File: src/rtl/mem_copy_dma_pkg.sv
// rtl/mem_copy_dma_pkg.sv - shared widths and FSM encoding for mem_copy_dma and the data memory.
package mem_copy_dma_pkg;

  localparam int DMA_ADDR_W = 8;
  localparam int DMA_DATA_W = 8;

  localparam logic [1:0] IDLE  = 2'd0;
  localparam logic [1:0] READ  = 2'd1;
  localparam logic [1:0] WRITE = 2'd2;
  localparam logic [1:0] DONE  = 2'd3;

  // The DMA owns the memory port only while moving bytes; DONE already hands it back.
  function automatic logic owns_bus(input logic [1:0] state);
    return (state == READ) || (state == WRITE);
  endfunction

endpackage

File: src/rtl/mem_copy_dma_if.sv
// rtl/mem_copy_dma_if.sv - DMA control, CPU pass-through and data memory signals.
// DMA_FILL_EN adds fillMode/fillValue.
interface mem_copy_dma_if
  import mem_copy_dma_pkg::*;
#(
  parameter int ADDR_W = DMA_ADDR_W,
  parameter int DATA_W = DMA_DATA_W
) ();

  logic              start;
  logic [ADDR_W-1:0] srcAddr;
  logic [ADDR_W-1:0] dstAddr;
  logic [ADDR_W-1:0] len;
`ifdef DMA_FILL_EN
  logic              fillMode;
  logic [DATA_W-1:0] fillValue;
`endif
  logic [ADDR_W-1:0] cpuAddress;
  logic              cpuWriteEn;
  logic [DATA_W-1:0] cpuWriteData;
  logic [DATA_W-1:0] memReadData;
  logic [ADDR_W-1:0] memAddress;
  logic              memWriteEn;
  logic [DATA_W-1:0] memWriteData;
  logic              busy;
  logic              done;

  modport slave (
    input  start, srcAddr, dstAddr, len,
    input  cpuAddress, cpuWriteEn, cpuWriteData, memReadData,
    output memAddress, memWriteEn, memWriteData, busy, done
`ifdef DMA_FILL_EN
    , input fillMode, fillValue
`endif
  );

  modport master (
    output start, srcAddr, dstAddr, len,
    output cpuAddress, cpuWriteEn, cpuWriteData, memReadData,
    input  memAddress, memWriteEn, memWriteData, busy, done
`ifdef DMA_FILL_EN
    , output fillMode, fillValue
`endif
  );

endinterface

File: src/rtl/mem_copy_dma_mux.sv
// rtl/mem_copy_dma_mux.sv - combinational CPU/DMA selector in front of the data memory port.
module dma_mem_mux
  import mem_copy_dma_pkg::*;
#(
  parameter int ADDR_W = DMA_ADDR_W,
  parameter int DATA_W = DMA_DATA_W
) (
  input  logic              sel,
  input  logic [ADDR_W-1:0] cpu_address,
  input  logic              cpu_write_en,
  input  logic [DATA_W-1:0] cpu_write_data,
  input  logic [ADDR_W-1:0] dma_address,
  input  logic              dma_write_en,
  input  logic [DATA_W-1:0] dma_write_data,
  output logic [ADDR_W-1:0] mem_address,
  output logic              mem_write_en,
  output logic [DATA_W-1:0] mem_write_data
);

  // While the DMA is selected the CPU write enable is dropped entirely.
  assign mem_address    = sel ? dma_address    : cpu_address;
  assign mem_write_en   = sel ? dma_write_en   : cpu_write_en;
  assign mem_write_data = sel ? dma_write_data : cpu_write_data;

endmodule

File: src/rtl/mem_copy_dma.sv
// rtl/mem_copy_dma.sv - block-copy DMA ahead of the data memory; stalls the CPU while it runs.
// Defining DMA_FILL_EN adds a fill mode that writes fillValue without reading.
module mem_copy_dma
  import mem_copy_dma_pkg::*;
#(
  parameter int ADDR_W = DMA_ADDR_W,
  parameter int DATA_W = DMA_DATA_W
) (
  input logic           clk,
  input logic           rst,
  mem_copy_dma_if.slave bus
);

  logic [1:0]        state;
  logic [ADDR_W-1:0] src;
  logic [ADDR_W-1:0] dst;
  logic [ADDR_W-1:0] count;
  logic [DATA_W-1:0] buffer;
  logic [1:0]        first_state;
  logic [1:0]        loop_state;
  logic [DATA_W-1:0] dma_write_data;
  logic              busy;
  logic              accept;

  assign accept = (state == IDLE) && bus.start && (bus.len != '0);

`ifdef DMA_FILL_EN
  logic              fill_mode;
  logic [DATA_W-1:0] fill_value;

  always_ff @(posedge clk or posedge rst) begin
    if (rst) begin
      fill_mode  <= 1'b0;
      fill_value <= '0;
    end else if (accept) begin
      fill_mode  <= bus.fillMode;
      fill_value <= bus.fillValue;
    end
  end

  // Fill mode never reads, so it enters and stays in WRITE.
  assign first_state    = bus.fillMode ? WRITE : READ;
  assign loop_state     = fill_mode ? WRITE : READ;
  assign dma_write_data = fill_mode ? fill_value : buffer;
`else
  assign first_state    = READ;
  assign loop_state     = READ;
  assign dma_write_data = buffer;
`endif

  always_ff @(posedge clk or posedge rst) begin
    if (rst) begin
      state  <= IDLE;
      src    <= '0;
      dst    <= '0;
      count  <= '0;
      buffer <= '0;
    end else begin
      case (state)
        IDLE: begin
          if (accept) begin
            src   <= bus.srcAddr;
            dst   <= bus.dstAddr;
            count <= bus.len;
            state <= first_state;
          end else if (bus.start) begin
            state <= DONE;
          end
        end
        READ: begin
          buffer <= bus.memReadData;
          state  <= WRITE;
        end
        WRITE: begin
          src   <= src + ADDR_W'(1);
          dst   <= dst + ADDR_W'(1);
          count <= count - ADDR_W'(1);
          state <= (count == ADDR_W'(1)) ? DONE : loop_state;
        end
        default: state <= IDLE;
      endcase
    end
  end

  assign busy     = owns_bus(state);
  assign bus.busy = busy;
  assign bus.done = (state == DONE);

  dma_mem_mux #(
    .ADDR_W (ADDR_W),
    .DATA_W (DATA_W)
  ) u_mux (
    .sel            (busy),
    .cpu_address    (bus.cpuAddress),
    .cpu_write_en   (bus.cpuWriteEn),
    .cpu_write_data (bus.cpuWriteData),
    .dma_address    ((state == WRITE) ? dst : src),
    .dma_write_en   (state == WRITE),
    .dma_write_data (dma_write_data),
    .mem_address    (bus.memAddress),
    .mem_write_en   (bus.memWriteEn),
    .mem_write_data (bus.memWriteData)
  );

endmodule
File: src/flat_wrapper.sv
// flat-port wrapper written by rule: the top's interface ports become plain ports
module mem_copy_dma_flat import mem_copy_dma_pkg::*;
#(
  parameter int ADDR_W = DMA_ADDR_W,
  parameter int DATA_W = DMA_DATA_W
)
  (clk, rst, bus_start, bus_srcAddr, bus_dstAddr, bus_len, bus_cpuAddress, bus_cpuWriteEn, bus_cpuWriteData, bus_memReadData, bus_memAddress, bus_memWriteEn, bus_memWriteData, bus_busy, bus_done);
  mem_copy_dma_if #(.ADDR_W(ADDR_W), .DATA_W(DATA_W)) bus_i ();
  input logic clk;
  input logic rst;
  input wire logic [$bits(bus_i.start)-1:0] bus_start;
  input wire logic [$bits(bus_i.srcAddr)-1:0] bus_srcAddr;
  input wire logic [$bits(bus_i.dstAddr)-1:0] bus_dstAddr;
  input wire logic [$bits(bus_i.len)-1:0] bus_len;
  input wire logic [$bits(bus_i.cpuAddress)-1:0] bus_cpuAddress;
  input wire logic [$bits(bus_i.cpuWriteEn)-1:0] bus_cpuWriteEn;
  input wire logic [$bits(bus_i.cpuWriteData)-1:0] bus_cpuWriteData;
  input wire logic [$bits(bus_i.memReadData)-1:0] bus_memReadData;
  output wire logic [$bits(bus_i.memAddress)-1:0] bus_memAddress;
  output wire logic [$bits(bus_i.memWriteEn)-1:0] bus_memWriteEn;
  output wire logic [$bits(bus_i.memWriteData)-1:0] bus_memWriteData;
  output wire logic [$bits(bus_i.busy)-1:0] bus_busy;
  output wire logic [$bits(bus_i.done)-1:0] bus_done;
  assign bus_i.start = bus_start;
  assign bus_i.srcAddr = bus_srcAddr;
  assign bus_i.dstAddr = bus_dstAddr;
  assign bus_i.len = bus_len;
  assign bus_i.cpuAddress = bus_cpuAddress;
  assign bus_i.cpuWriteEn = bus_cpuWriteEn;
  assign bus_i.cpuWriteData = bus_cpuWriteData;
  assign bus_i.memReadData = bus_memReadData;
  assign bus_memAddress = bus_i.memAddress;
  assign bus_memWriteEn = bus_i.memWriteEn;
  assign bus_memWriteData = bus_i.memWriteData;
  assign bus_busy = bus_i.busy;
  assign bus_done = bus_i.done;
  mem_copy_dma #(.ADDR_W(ADDR_W), .DATA_W(DATA_W)) u_core (.clk(clk), .rst(rst), .bus(bus_i));
endmodule
File: config.mk
export PLATFORM = ihp-sg13g2
export DESIGN_NAME = mem_copy_dma_flat
export DESIGN_NICKNAME = d
export VERILOG_FILES = /design/src/rtl/mem_copy_dma_pkg.sv /design/src/rtl/mem_copy_dma_if.sv /design/src/rtl/mem_copy_dma_mux.sv /design/src/rtl/mem_copy_dma.sv /design/src/flat_wrapper.sv
export SDC_FILE = /design/constraint.sdc
export NUM_CORES = 1
export LEC_CHECK = 0
export ABC_AREA = 1
export BUFFER_PORTS_ARGS = -buffer_cell sg13g2_buf_4
export CORE_AREA = 25 25 158 95
export CTS_CLUSTER_DIAMETER = 60
export DETAILED_ROUTE_END_ITERATION = 6
export DIE_AREA = 0 0 183 120
export PLACE_DENSITY_LB_ADDON = 0.2
export SLEW_MARGIN = 20
export SYNTH_ARGS = -nofsm -noshare
export SYNTH_HDL_FRONTEND = slang
export SYNTH_SLANG_ARGS = --single-unit
File: constraint.sdc
create_clock -name clk -period 1.05 [get_ports clk]
set_input_delay 0.315 -clock clk [delete_from_list [all_inputs] [get_ports clk]]
set_output_delay 0.315 -clock clk [all_outputs]
set_load 0.01 [all_outputs]
* Word-level counts from Yosys, hierarchy flattened
Cells that the tools add are included. Widths: inputs -> output; s select.
Storage, ports and cells: bits in registers 34, logic and storage cells 35, input port bits 52, output and inout port bits 19
Cells by class: equal/unequal tests 6, reductions and logical operators 7, multiplexer cells 14, $add $sub $neg 3
Operators by type and width (count):
- $mux 8 | 6
- $pmux 8 s2 | 3
- $add 8x1->8 const B | 2
- $eq 8x1->1 const B | 1
- $reduce_bool 8->1 | 1
- $sub 8x1->8 const B | 1
- $mux 2 | 3
- $pmux 2 s3 | 1
- $eq 2x2->1 const B | 2
- $ne 3x2->1 const B | 1
- $eq 2x1->1 const B | 1
- $logic_and 1x1->1 | 2
- $logic_not 2->1 | 1
- $ne 2x1->1 const B | 1
- $reduce_and 2->1 | 1
- $reduce_bool 2->1 | 1
- $logic_or 1x1->1 | 1
- $mux 1 | 1

* Longest topological paths before layout
Gate-level depths: netlist of the first run.
word-level depth 5, mapped depth 8, mapped depth without buffers 8

* By module
Synthesis of the first run repeated with hierarchy kept, for this count alone.
Second synthesis, totals: cells, all modules 303, area, all modules 4301.8 sq um
Modules (own cells, without submodules):
- mem_copy_dma | seq. area each 1665.6 sq um, times used 1, area an instance 3710.3 sq um, cells an instance 248
- dma_mem_mux | seq. area each 0.0 sq um, times used 1, area an instance 591.5 sq um, cells an instance 55

* Least setup slack after synthesis of the first run
OpenSTA, ideal clock, no wires.
path kind register to output, from register u_core.state[0], to output bus_memWriteData[1], slack -32 ps, cell stages (with the launch flop) 7, path buffers 1, required time 735 ps, arrival time 767 ps, cell sequence dfrbpq_1 -> inv_4 -> nand2_2 -> inv_2 -> nor2_2 -> buf_2 -> mux2_1
On the way: word-level cells in the longest chain between the ends 3, elaborated cells on any way between the ends 4, classes of those cells eq/ne (2); mux (1); reduce/logical (1)
RTL lines:
- from (decl) | line mem_copy_dma.sv:14 | logic [1:0] state;
- from (signal assigned) | line mem_copy_dma.sv:65 | state <= first_state;
- from (signal assigned) | line mem_copy_dma.sv:78 | state <= (count == ADDR_W'(1)) ? DONE : loop_state;
- $eq 2x1->1 / $eq 2x2->1 (equally long branches) | line mem_copy_dma_pkg.sv:14 | return (state == READ) || (state == WRITE);
- $logic_or 1x1->1 (*) | line mem_copy_dma_pkg.sv:14
- $mux 8 (*) | line mem_copy_dma_mux.sv:23 | assign mem_write_data = sel ? dma_write_data : cpu_write_data;
- to (decl) | line flat_wrapper.sv:21 | output wire logic [$bits(bus_i.memWriteData)-1:0] bus_memWriteData;
Mark *: on every way between the ends. The rest lies on a longest branch, timed or not.

* Worst setup path in the final report of the first run
from register u_core.state[0], to output bus_memWriteData[0]
Same word-level chain as after synthesis.

==> out/results.ini, run 1 <==
[outcome]
status=finished with violations
violations=negative setup slack

[clock_network]
insertion_delay_ns=0.23
ctsRootBufferMaster=buf_4
clkTransAtPathRegs_ns=0.04
cts_buffers=9
cts_max_level=3
clk_path_buf_depth=2
cts.sinks=34
tritoncts=done

[synth]
ys_warn_count=1
yosysSeqAreaShare_pct=45.1
syn_nets=312
synth-simple-area-share_pct=22.9
synth.area.mux_share_pct=6.88
synth_top_cell_area_share_pct=45.1
synth-xor-area-share_pct=0.393
yosys_register_bits=34
syn_area_mm2=0.00369
yosys.area.top_type=dfrbpq_1
syn_inst=260
synth_comb_area_leader=simple AND/OR/NAND/NOR gates
synthTopCellsByArea=dfrbpq_1 (45%), nor2_1 (7.3%), nand2_1 (7.1%)
synth_compound_area_share_pct=16.7
syn_area_per_cell_um2=14.2
yosysUniqueCellTypes=25

[drt]
via_per_inst=5.44
vias=2198
detail_route.wl_per_cell_um=25.6
ant_nets=0
drtIter0Drc=93
drc_errors=0
firstDrtPassIters=4
totalWireLength_mm=10.3

[sta]
tightestPinTransition_ns=0.254
fmax_ghz=0.746
finalHoldViolations=0
setup_violations=43
rsz0062_at_grt=true
fin_crit_sh_pct=128
slew_headroom_pct=89.9
drv_slew=0
fin_ws_ns=-0.290
period_minus_slack_ns=1.34
fin_skew_ns=0.00817
drv_fanout=0

[place]
io_buffer_count=70
dp_hpwl_mm=7.98
globalplace.congestion=0.557
place_area_mm2=0.00517

[global_routing]
grt_pass1_vias=2333
gr-usage-metal4_pct=0
grt_use_metal3_pct=11.7
gr-usage-metal2_pct=12.9
antenna_found_initial=0
grt_pass1_wl_mm=14.9
grt.busiest_layer=Metal2
grt_max_degree=9
grt.total_usage_pct=6.13
gr-total-overflow=0

[setup_path]
cp_num_buf_inv=4
cp_cell_sequence=inv_4, nand2_2, inv_2, nor2_2, buf_8, mux2_1, buf_4
cpPeakStageDelay_ns=0.20
critPathArrivalTime_ns=1.03
critPathCaptureType=primary output
worst-path-max-fanout=8
critical_path_class=flop to primary output
cp_top_family=buffers and inverters
crit_required_ns=0.73
cp_slowest_cell=dfrbpq_2
critPathLaunchType=flop

[floorplanning]
tap_cells=0
rows=18
die_area_mm2=0.0220
dieWidth_um=183
coreArea_mm2=0.00901
initial_core_util_pct=41.0
die_h_um=120
ioPinCount=71

[final_layout]
final_cell_mix=buf_4 (79), buf_1 (43), dfrbpq_1 (32), inv_1 (30), nand2_1 (30)
nNetsFinal=452
final_common_cell=buf_4
syn_to_final_growth_pct=58.4
final_area_mm2=0.00585
antennaDiodeCount=0
drive_above_1_share_pct=36.6
utilization_pct=64.9

[power]
power_leakage_uw=0.250
ir_worst_vdd_mv=18.0
power-per-cell-area_mw_per_mm2=1330

[worst_hold_path]
hp-class=input port to flop

[run]
drv_cap=0

## routing by layer
layer | vias up | routed length [um]
Metal5 | - | 0
Metal4 | 0 | 82
Metal3 | 20 | 5450
Metal2 | 1000 | 4800
Metal1 | 1178 | -
## path summary, 6_finish.rpt
kind,start,to,slack [ns],cells past startpoint
worst max-delay path,u_core.state[0],bus_memWriteData[0],-0.29,7
worst min-delay path,bus_srcAddr[0],u_core.src[0],0.26,3
worst max register to register,u_core.state[1],u_core.count[2],-0.19,11
worst min register to register,u_core.count[3],u_core.count[3],0.29,2
max in group asynchronous,rst,u_core.count[0],0.38,3
min in group asynchronous,rst,u_core.dst[5],0.34,2
## worst min-delay path, stage by stage
cell,delay [ns]
buf_4,0.06
nand2_1,0.03
a22oi_1,0.05
## stage by stage
step           hold slack (ns)  cells  power (uW)  TNS [ns]  setup slack (ns)
4_1_cts                  0.244    396        7110     -5.66            -0.321
5_1_grt                  0.239    404        8260    -11.87            -0.412
2_1_floorplan            0.266    260        4650         0           0.00227
3_3_place_gp             0.280    377        6240     -4.32            -0.156
3_5_place_dp             0.287    377        6270     -4.71            -0.169
6_report                 0.259    404        7790     -7.75            -0.290
## state kept, by name, indices dropped and copies added (netlist names)
name	count
u_core.dst	8
u_core.state	2
u_core.count	8
u_core.src	8
u_core.buffer	8
## power by group
part,internal (uW),switching (uW)
sequential,2640,296
combinational,2290,1890
clock,331,335
## cell type report
type                            instances  area, um2
Fill cell                             468       3160
Timing Repair Buffer                  139       1960
Multi-Input combinational cell        186       1870
Sequential cell                        34       1670
Inverter                               30        189
Clock buffer                            9        131
Clock inverter                          6       32.7
## Yosys cell counts, drive strengths merged
cell	n
nor2	40
nand2	37
dfrbpq	34
inv	30
a21oi	27
o21ai	24
mux2	14
a22oi	13
buf	10
nand3	8
nor2b	6
nand2b	5
nor3	5
nand4	3
a21o	1
and2	1
nand3b	1
xnor2	1
## repair_timing
action                                  CTS  global route
gates resized for setup                  14            51
endpoints found under the setup margin   42            44
hold buffers                              0             0
setup buffers                             4             8
pin swaps                                 5            18
## cells by family after synthesis
kind of cell | count (synthesis)
compound gates | 65
flops | 34
mux | 14
simple gates | 106
buf+inv | 40
xor+xnor | 1
(Power assumes the default switching activity.)
==> inputs of run 2 (changes only) <==
--- a/config.mk
+++ b/config.mk
@@ -11,6 +11,7 @@
 export CTS_CLUSTER_DIAMETER = 60
 export DETAILED_ROUTE_END_ITERATION = 6
 export DIE_AREA = 0 0 183 120
+export MAX_ROUTING_LAYER = Metal4
 export PLACE_DENSITY_LB_ADDON = 0.2
 export SLEW_MARGIN = 20
 export SYNTH_ARGS = -nofsm -noshare
==> run 2 against run 1 <==
Sequential cell count did not move. Sequential power about the same. Utilization unchanged. Global-route usage increased by 2.4 points. The flow still finishes with violations (negative setup slack). Register-to-register slack barely moved. Via count is 2.0% higher. Die area is the same. Non-clock buffer count unchanged. Critical endpoint unchanged. Largest power group unchanged.
==> out/results.ini, run 2 (synthesis gave the netlist of run 1 again) <==
[drt]
vias=2241
firstDrtPassIters=4
detail_route.wl_per_cell_um=25.7
drtIter0Drc=99
via_per_inst=5.55
ant_nets=0
totalWireLength_mm=10.4
drc_errors=0

[floorplanning]
ioPinCount=71
tap_cells=0
die_h_um=120
rows=18
dieWidth_um=183
coreArea_mm2=0.00901
initial_core_util_pct=41.0
die_area_mm2=0.0220

[power]
power_leakage_uw=0.250
finalPower_uw=7790
ir_worst_vdd_mv=18.0
power-per-cell-area_mw_per_mm2=1330

[clock_network]
cts_hold_buf=0
tritoncts=done
cts_buffers=9
clkTransAtPathRegs_ns=0.05
cts.sinks=34
clk_path_buf_depth=2
cts_max_level=3
ctsRootBufferMaster=buf_4
insertion_delay_ns=0.23

[setup_path]
critPathCaptureType=primary output
cp_num_buf_inv=4
reg2reg_slack_ns=-0.19
cp_slowest_cell=dfrbpq_2
cp_top_family=buffers and inverters
crit_required_ns=0.73
cpPeakStageDelay_ns=0.20
critPathArrivalTime_ns=1.02
worst-path-max-fanout=8
critPathLaunchType=flop
cp_cell_sequence=inv_4, nand2_2, inv_2, nor2_2, buf_8, mux2_1, buf_4
critical_path_class=flop to primary output

[sta]
fin_skew_ns=0.00918
fin_ws_ns=-0.289
slew_headroom_pct=89.9
whs_ns=0.257
finalHoldViolations=0
fmax_ghz=0.747
fin_crit_sh_pct=128
period_minus_slack_ns=1.34
setup_violations=43
timing.setup.tns_ns=-7.83
rsz0062_at_grt=true
tightestPinTransition_ns=0.253
drv_slew=0
drv_fanout=0

[final_layout]
multiInputGateArea_mm2=0.00187
antennaDiodeCount=0
seq_area_mm2=0.00167
nNetsFinal=452
final_cell_mix=buf_4 (79), buf_1 (43), dfrbpq_1 (32), inv_1 (30), nand2_1 (30)
fill_cells=468
final_common_cell=buf_4
syn_to_final_growth_pct=58.4
drive_above_1_share_pct=36.6

[outcome]
status=finished with violations
violations=negative setup slack

[worst_hold_path]
hp-class=input port to flop

[global_routing]
grt_pass1_wl_mm=14.9
grt.total_usage_pct=8.56
antenna_found_initial=0
grt_max_degree=9
gr-total-overflow=0
grt_pass1_vias=2344

[run]
drv_cap=0

[place]
io_buffer_count=70
dp_hpwl_mm=7.98
globalplace.congestion=0.695

==> run 2: worst paths after layout <==
| path | from | endpoint | depth (start not counted) |
|---|---|---|---|
| max | u_core.state[0] | bus_memWriteData[0] | 7 |
| min | bus_srcAddr[0] | u_core.src[0] | 3 |
| max reg2reg | u_core.state[1] | u_core.count[2] | 11 |
| min reg2reg | u_core.count[3] | u_core.count[3] | 2 |
| max in group asynchronous | rst | u_core.count[7] | 3 |
| min in group asynchronous | rst | u_core.dst[5] | 2 |
==> run 2: cell type report <==
type	count	share of cell area [%]
Clock buffer	9	2.23
Clock inverter	6	0.558
Inverter	30	3.22
Multi-Input combinational cell	186	31.9
Sequential cell	34	28.5
Timing Repair Buffer	139	33.6
==> run 2: per-stage QoR <==
step	util (%)	setup WS, ns	cell area (um2)	cells
final	64.9	-0.289	5850	404
after global routing	64.9	-0.411	5850	404
after CTS	60.3	-0.321	5430	396
after detailed placement	57.4	-0.169	5170	377
after global placement	57.4	-0.156	5170	377
after floorplan	-	0.00227	3710	260
==> run 2: routing by layer <==
layer   global-route usage (%)  wire length, um  vias up
Metal1                       -                -     1179
Metal2                    12.9             4870     1028
Metal3                    11.7             5380       34
Metal4                       0              139        0
Metal5                       -                0        -
==> run 2: what timing repair did <==
| item | in CTS | in global routing |
|---|---|---|
| pin swaps | 5 | 18 |
| endpoints found under the setup margin | 42 | 44 |
| resized for setup | 14 | 51 |
| setup buffers | 4 | 8 |
==> run 2: report_power, final <==
part | switching, uW | internal (uW)
logic | 1900 | 2290
clock network | 331 | 331
registers | 296 | 2640
==> run 2: worst register-to-register path: cells and delay by family (launching register included) <==
kind                   cells  stage delay [ns]
buffers and inverters      5             0.45
AND/OR/NAND/NOR            4             0.35
flip-flops                 1             0.20
AO/OA/AOI/OAI              2             0.12
==> inputs of run 3 (changes only) <==
--- a/config.mk
+++ b/config.mk
@@ -7,13 +7,14 @@
 export LEC_CHECK = 0
 export ABC_AREA = 1
 export BUFFER_PORTS_ARGS = -buffer_cell sg13g2_buf_4
-export CORE_AREA = 25 25 158 95
+export CORE_AREA = 25 25 168 100
 export CTS_CLUSTER_DIAMETER = 60
 export DETAILED_ROUTE_END_ITERATION = 6
-export DIE_AREA = 0 0 183 120
+export DIE_AREA = 0 0 193 125
 export MAX_ROUTING_LAYER = Metal4
 export PLACE_DENSITY_LB_ADDON = 0.2
 export SLEW_MARGIN = 20
 export SYNTH_ARGS = -nofsm -noshare
 export SYNTH_HDL_FRONTEND = slang
+export SYNTH_HIERARCHICAL = 1
 export SYNTH_SLANG_ARGS = --single-unit
==> constraint.sdc (replaced) <==
create_clock -name clk -period 1.3 [get_ports clk]
set_input_delay 0.39 -clock clk [delete_from_list [all_inputs] [get_ports clk]]
set_output_delay 0.39 -clock clk [all_outputs]
set_load 0.01 [all_outputs]
==> run 3 against run 2 <==
The flow still finishes with violations (negative setup slack). Worst setup slack improved by 0.19 ns. First-iteration DRC count decreased by 18%. Register-to-register slack improved by 0.31 ns. Combinational power decreased by 21%. Via count decreased by 3.0%. Critical path depth increased by 1. Sequential power decreased by 19%. Largest cell class is now multi-input gates.
==> out/results.ini, run 3 <==
[clock_network]
ctsRootBufferMaster=buf_8
insertion_delay_ns=0.17
cts.sinks=34
cts_max_level=3
clkTransAtPathRegs_ns=0.03
clk_path_buf_depth=2
cts_hold_buf=0
tritoncts=done
cts_buffers=9

[floorplanning]
initial_core_util_pct=42.0
die_h_um=125
dieWidth_um=193
die_area_mm2=0.0241
coreArea_mm2=0.0102
ioPinCount=71
tap_cells=0
rows=19

[setup_path]
crit_cells=8
cpPeakStageDelay_ns=0.20
reg2reg_slack_ns=0.12
crit_top_cell=buf_4
critPathArrivalTime_ns=1.01
cp_slowest_cell=dfrbpq_2
cp_num_buf_inv=4
startpoint=u_core/state[1]
crit_required_ns=0.91
cp_top_family=buffers and inverters
worst-path-max-fanout=8
reg2reg_to=u_core/src[4]
critical_path_class=flop to primary output
setup.worst_path.end=bus_memAddress[5]
rr_worst_depth=9
critPathLaunchType=flop
cp_cell_sequence=inv_4, nor2_2, buf_4, buf_1, a21oi_1, nand2_1, nand2_2, buf_4
critPathCaptureType=primary output
r2r_start=u_core/state[1]

[synth]
yosys.area.top_type=dfrbpq_1
yosys_register_bits=34
synth_top_cell_area_share_pct=38.7
synthTopCellsByArea=dfrbpq_1 (39%), nand2_1 (12%), nor2_2 (5.6%)
synth_ff_type=dfrbpq_1
synth.area.mux_share_pct=3.80
syn_inst=303
syn_area_per_cell_um2=14.2
synth_compound_area_share_pct=11.1
yosysSeqAreaShare_pct=38.7
yosysUniqueCellTypes=27
synth-xor-area-share_pct=0
ys_warn_count=5
yosysMostFrequentCell=nand2_1
synth_comb_area_leader=simple AND/OR/NAND/NOR gates
syn_area_mm2=0.00430
syn_nets=355
synth.top_cells.by_count=nand2_1 (73), dfrbpq_1 (34), inv_1 (22), nor2_2 (22), nand2_2 (21)
synth-simple-area-share_pct=35.0

[sta]
whs_ns=0.303
setup_violations=17
fin_ws_ns=-0.100
tightestPinTransition_ns=0.257
fin_skew_ns=0.00304
slew_headroom_pct=89.8
period_minus_slack_ns=1.40
drv_fanout=0
drv_slew=0
fmax_ghz=0.714
fin_crit_sh_pct=108
finalHoldViolations=0
rsz0062_at_grt=true

[drt]
vias=2173
totalWireLength_mm=9.84
firstDrtPassIters=4
drc_errors=0
ant_nets=0
detail_route.wl_per_cell_um=23.7
drtIter0Drc=81
via_per_inst=5.24

[global_routing]
grt_max_degree=9
grt_pass1_vias=2420
gr-total-overflow=0
antenna_found_initial=0
grt_pass1_wl_mm=15.0
grt.total_usage_pct=7.69

[outcome]
violations=negative setup slack
status=finished with violations

[final_layout]
final_common_cell=buf_4
utilization_pct=58.0
antennaDiodeCount=0
final_area_mm2=0.00594
syn_to_final_growth_pct=38.0
drive_above_1_share_pct=43.6
nNetsFinal=462
fin_cells=415
final_cell_mix=buf_4 (71), nand2_1 (55), nand2_2 (39), dfrbpq_1 (32), inv_1 (28)

[place]
globalplace.congestion=0.637
place_area_mm2=0.00538
dp_cells=391
post-place-ws_ns=0.00895
dp_hpwl_mm=8.15
io_buffer_count=70

[power]
power-per-cell-area_mw_per_mm2=1100
ir_worst_vdd_mv=13.5
power_leakage_uw=0.318

[worst_hold_path]
hp-class=flop to flop

[run]
drv_cap=0

[run 3: cell types whose count changed after synthesis, moves of 7 or more]
cell     before  now
nand2_2       1   21
nand2_1      36   73
a21oi_2       0    7
a21oi_1      27   20
o21ai_1      24   14
a22oi_1      13    4
nor2_2        3   22
nor2_1       37   19
[run 3: through the flow]
step | TNS (ns) | total power [uW]
floorplan | -0.0173 | 4410
global placement | 0 | 5170
detailed placement | 0 | 5200
CTS | -1.53 | 6460
global route | -3.07 | 6970
finish | -1.56 | 6550
[run 3: final cells by class]
type / count / area [um2]
inverters: 27 / 205
clock inverters: 6 / 32.7
fillers: 574 / 4300
flip-flops and latches: 34 / 1670
multi-input cells: 229 / 2220
clock buffers: 10 / 220
repair buffers: 109 / 1590
[run 3: worst reg2reg max path, stage by stage (launching register included)]
cell,delay (ns)
dfrbpq_2,0.20
inv_4,0.03
nor2_2,0.12
buf_4,0.15
buf_2,0.13
buf_2,0.14
nand2_1,0.09
o21ai_1,0.10
nand2_1,0.06
nand2b_1,0.04
[run 3: timing repair]
action	CTS	global route
gates resized for setup	27	14
pin swaps	2	3
setup buffers	5	3
endpoints found under the setup margin	19	20
endpoints found under the hold margin	0	0
[run 3: cell families (layout without fill, tap and decap cells)]
family                 after synthesis  count (layout)
AND/OR/NAND/NOR                    173             173
flip-flops                          34              34
AO/OA/AOI/OAI                       47              47
multiplexers                         9               9
buffers and inverters               40             152
[run 3: how the worst min path moves through the flow]
| stage | start | end | slack, ns | cells past startpoint |
|---|---|---|---|---|
| finish | u_core/count[7] | u_core/count[7] | 0.30 | 2 |
| global route | u_core/count[1] | u_core/count[1] | 0.32 | 2 |
| CTS | u_core/count[5] | u_core/count[5] | 0.31 | 2 |
| detailed placement | u_core/count[7] | u_core/count[7] | 0.30 | 2 |
| global placement | u_core/count[7] | u_core/count[7] | 0.29 | 2 |
| floorplan | u_core/count[7] | u_core/count[7] | 0.28 | 2 |
[run 3: report_power, final]
group	internal [uW]	switching, uW
Sequential	2130	243
Combinational	1730	1600
Clock	530	318
Total	4400	2160
[run 3: metal layers]
layer / vias up / track usage [%] / routed length, um
Metal3: 8 / 10.7 / 5060
Metal1: 1210 / - / -
Metal4: 0 / 0 / 17
Metal5: - / - / 0
Metal2: 955 / 11.5 / 4760
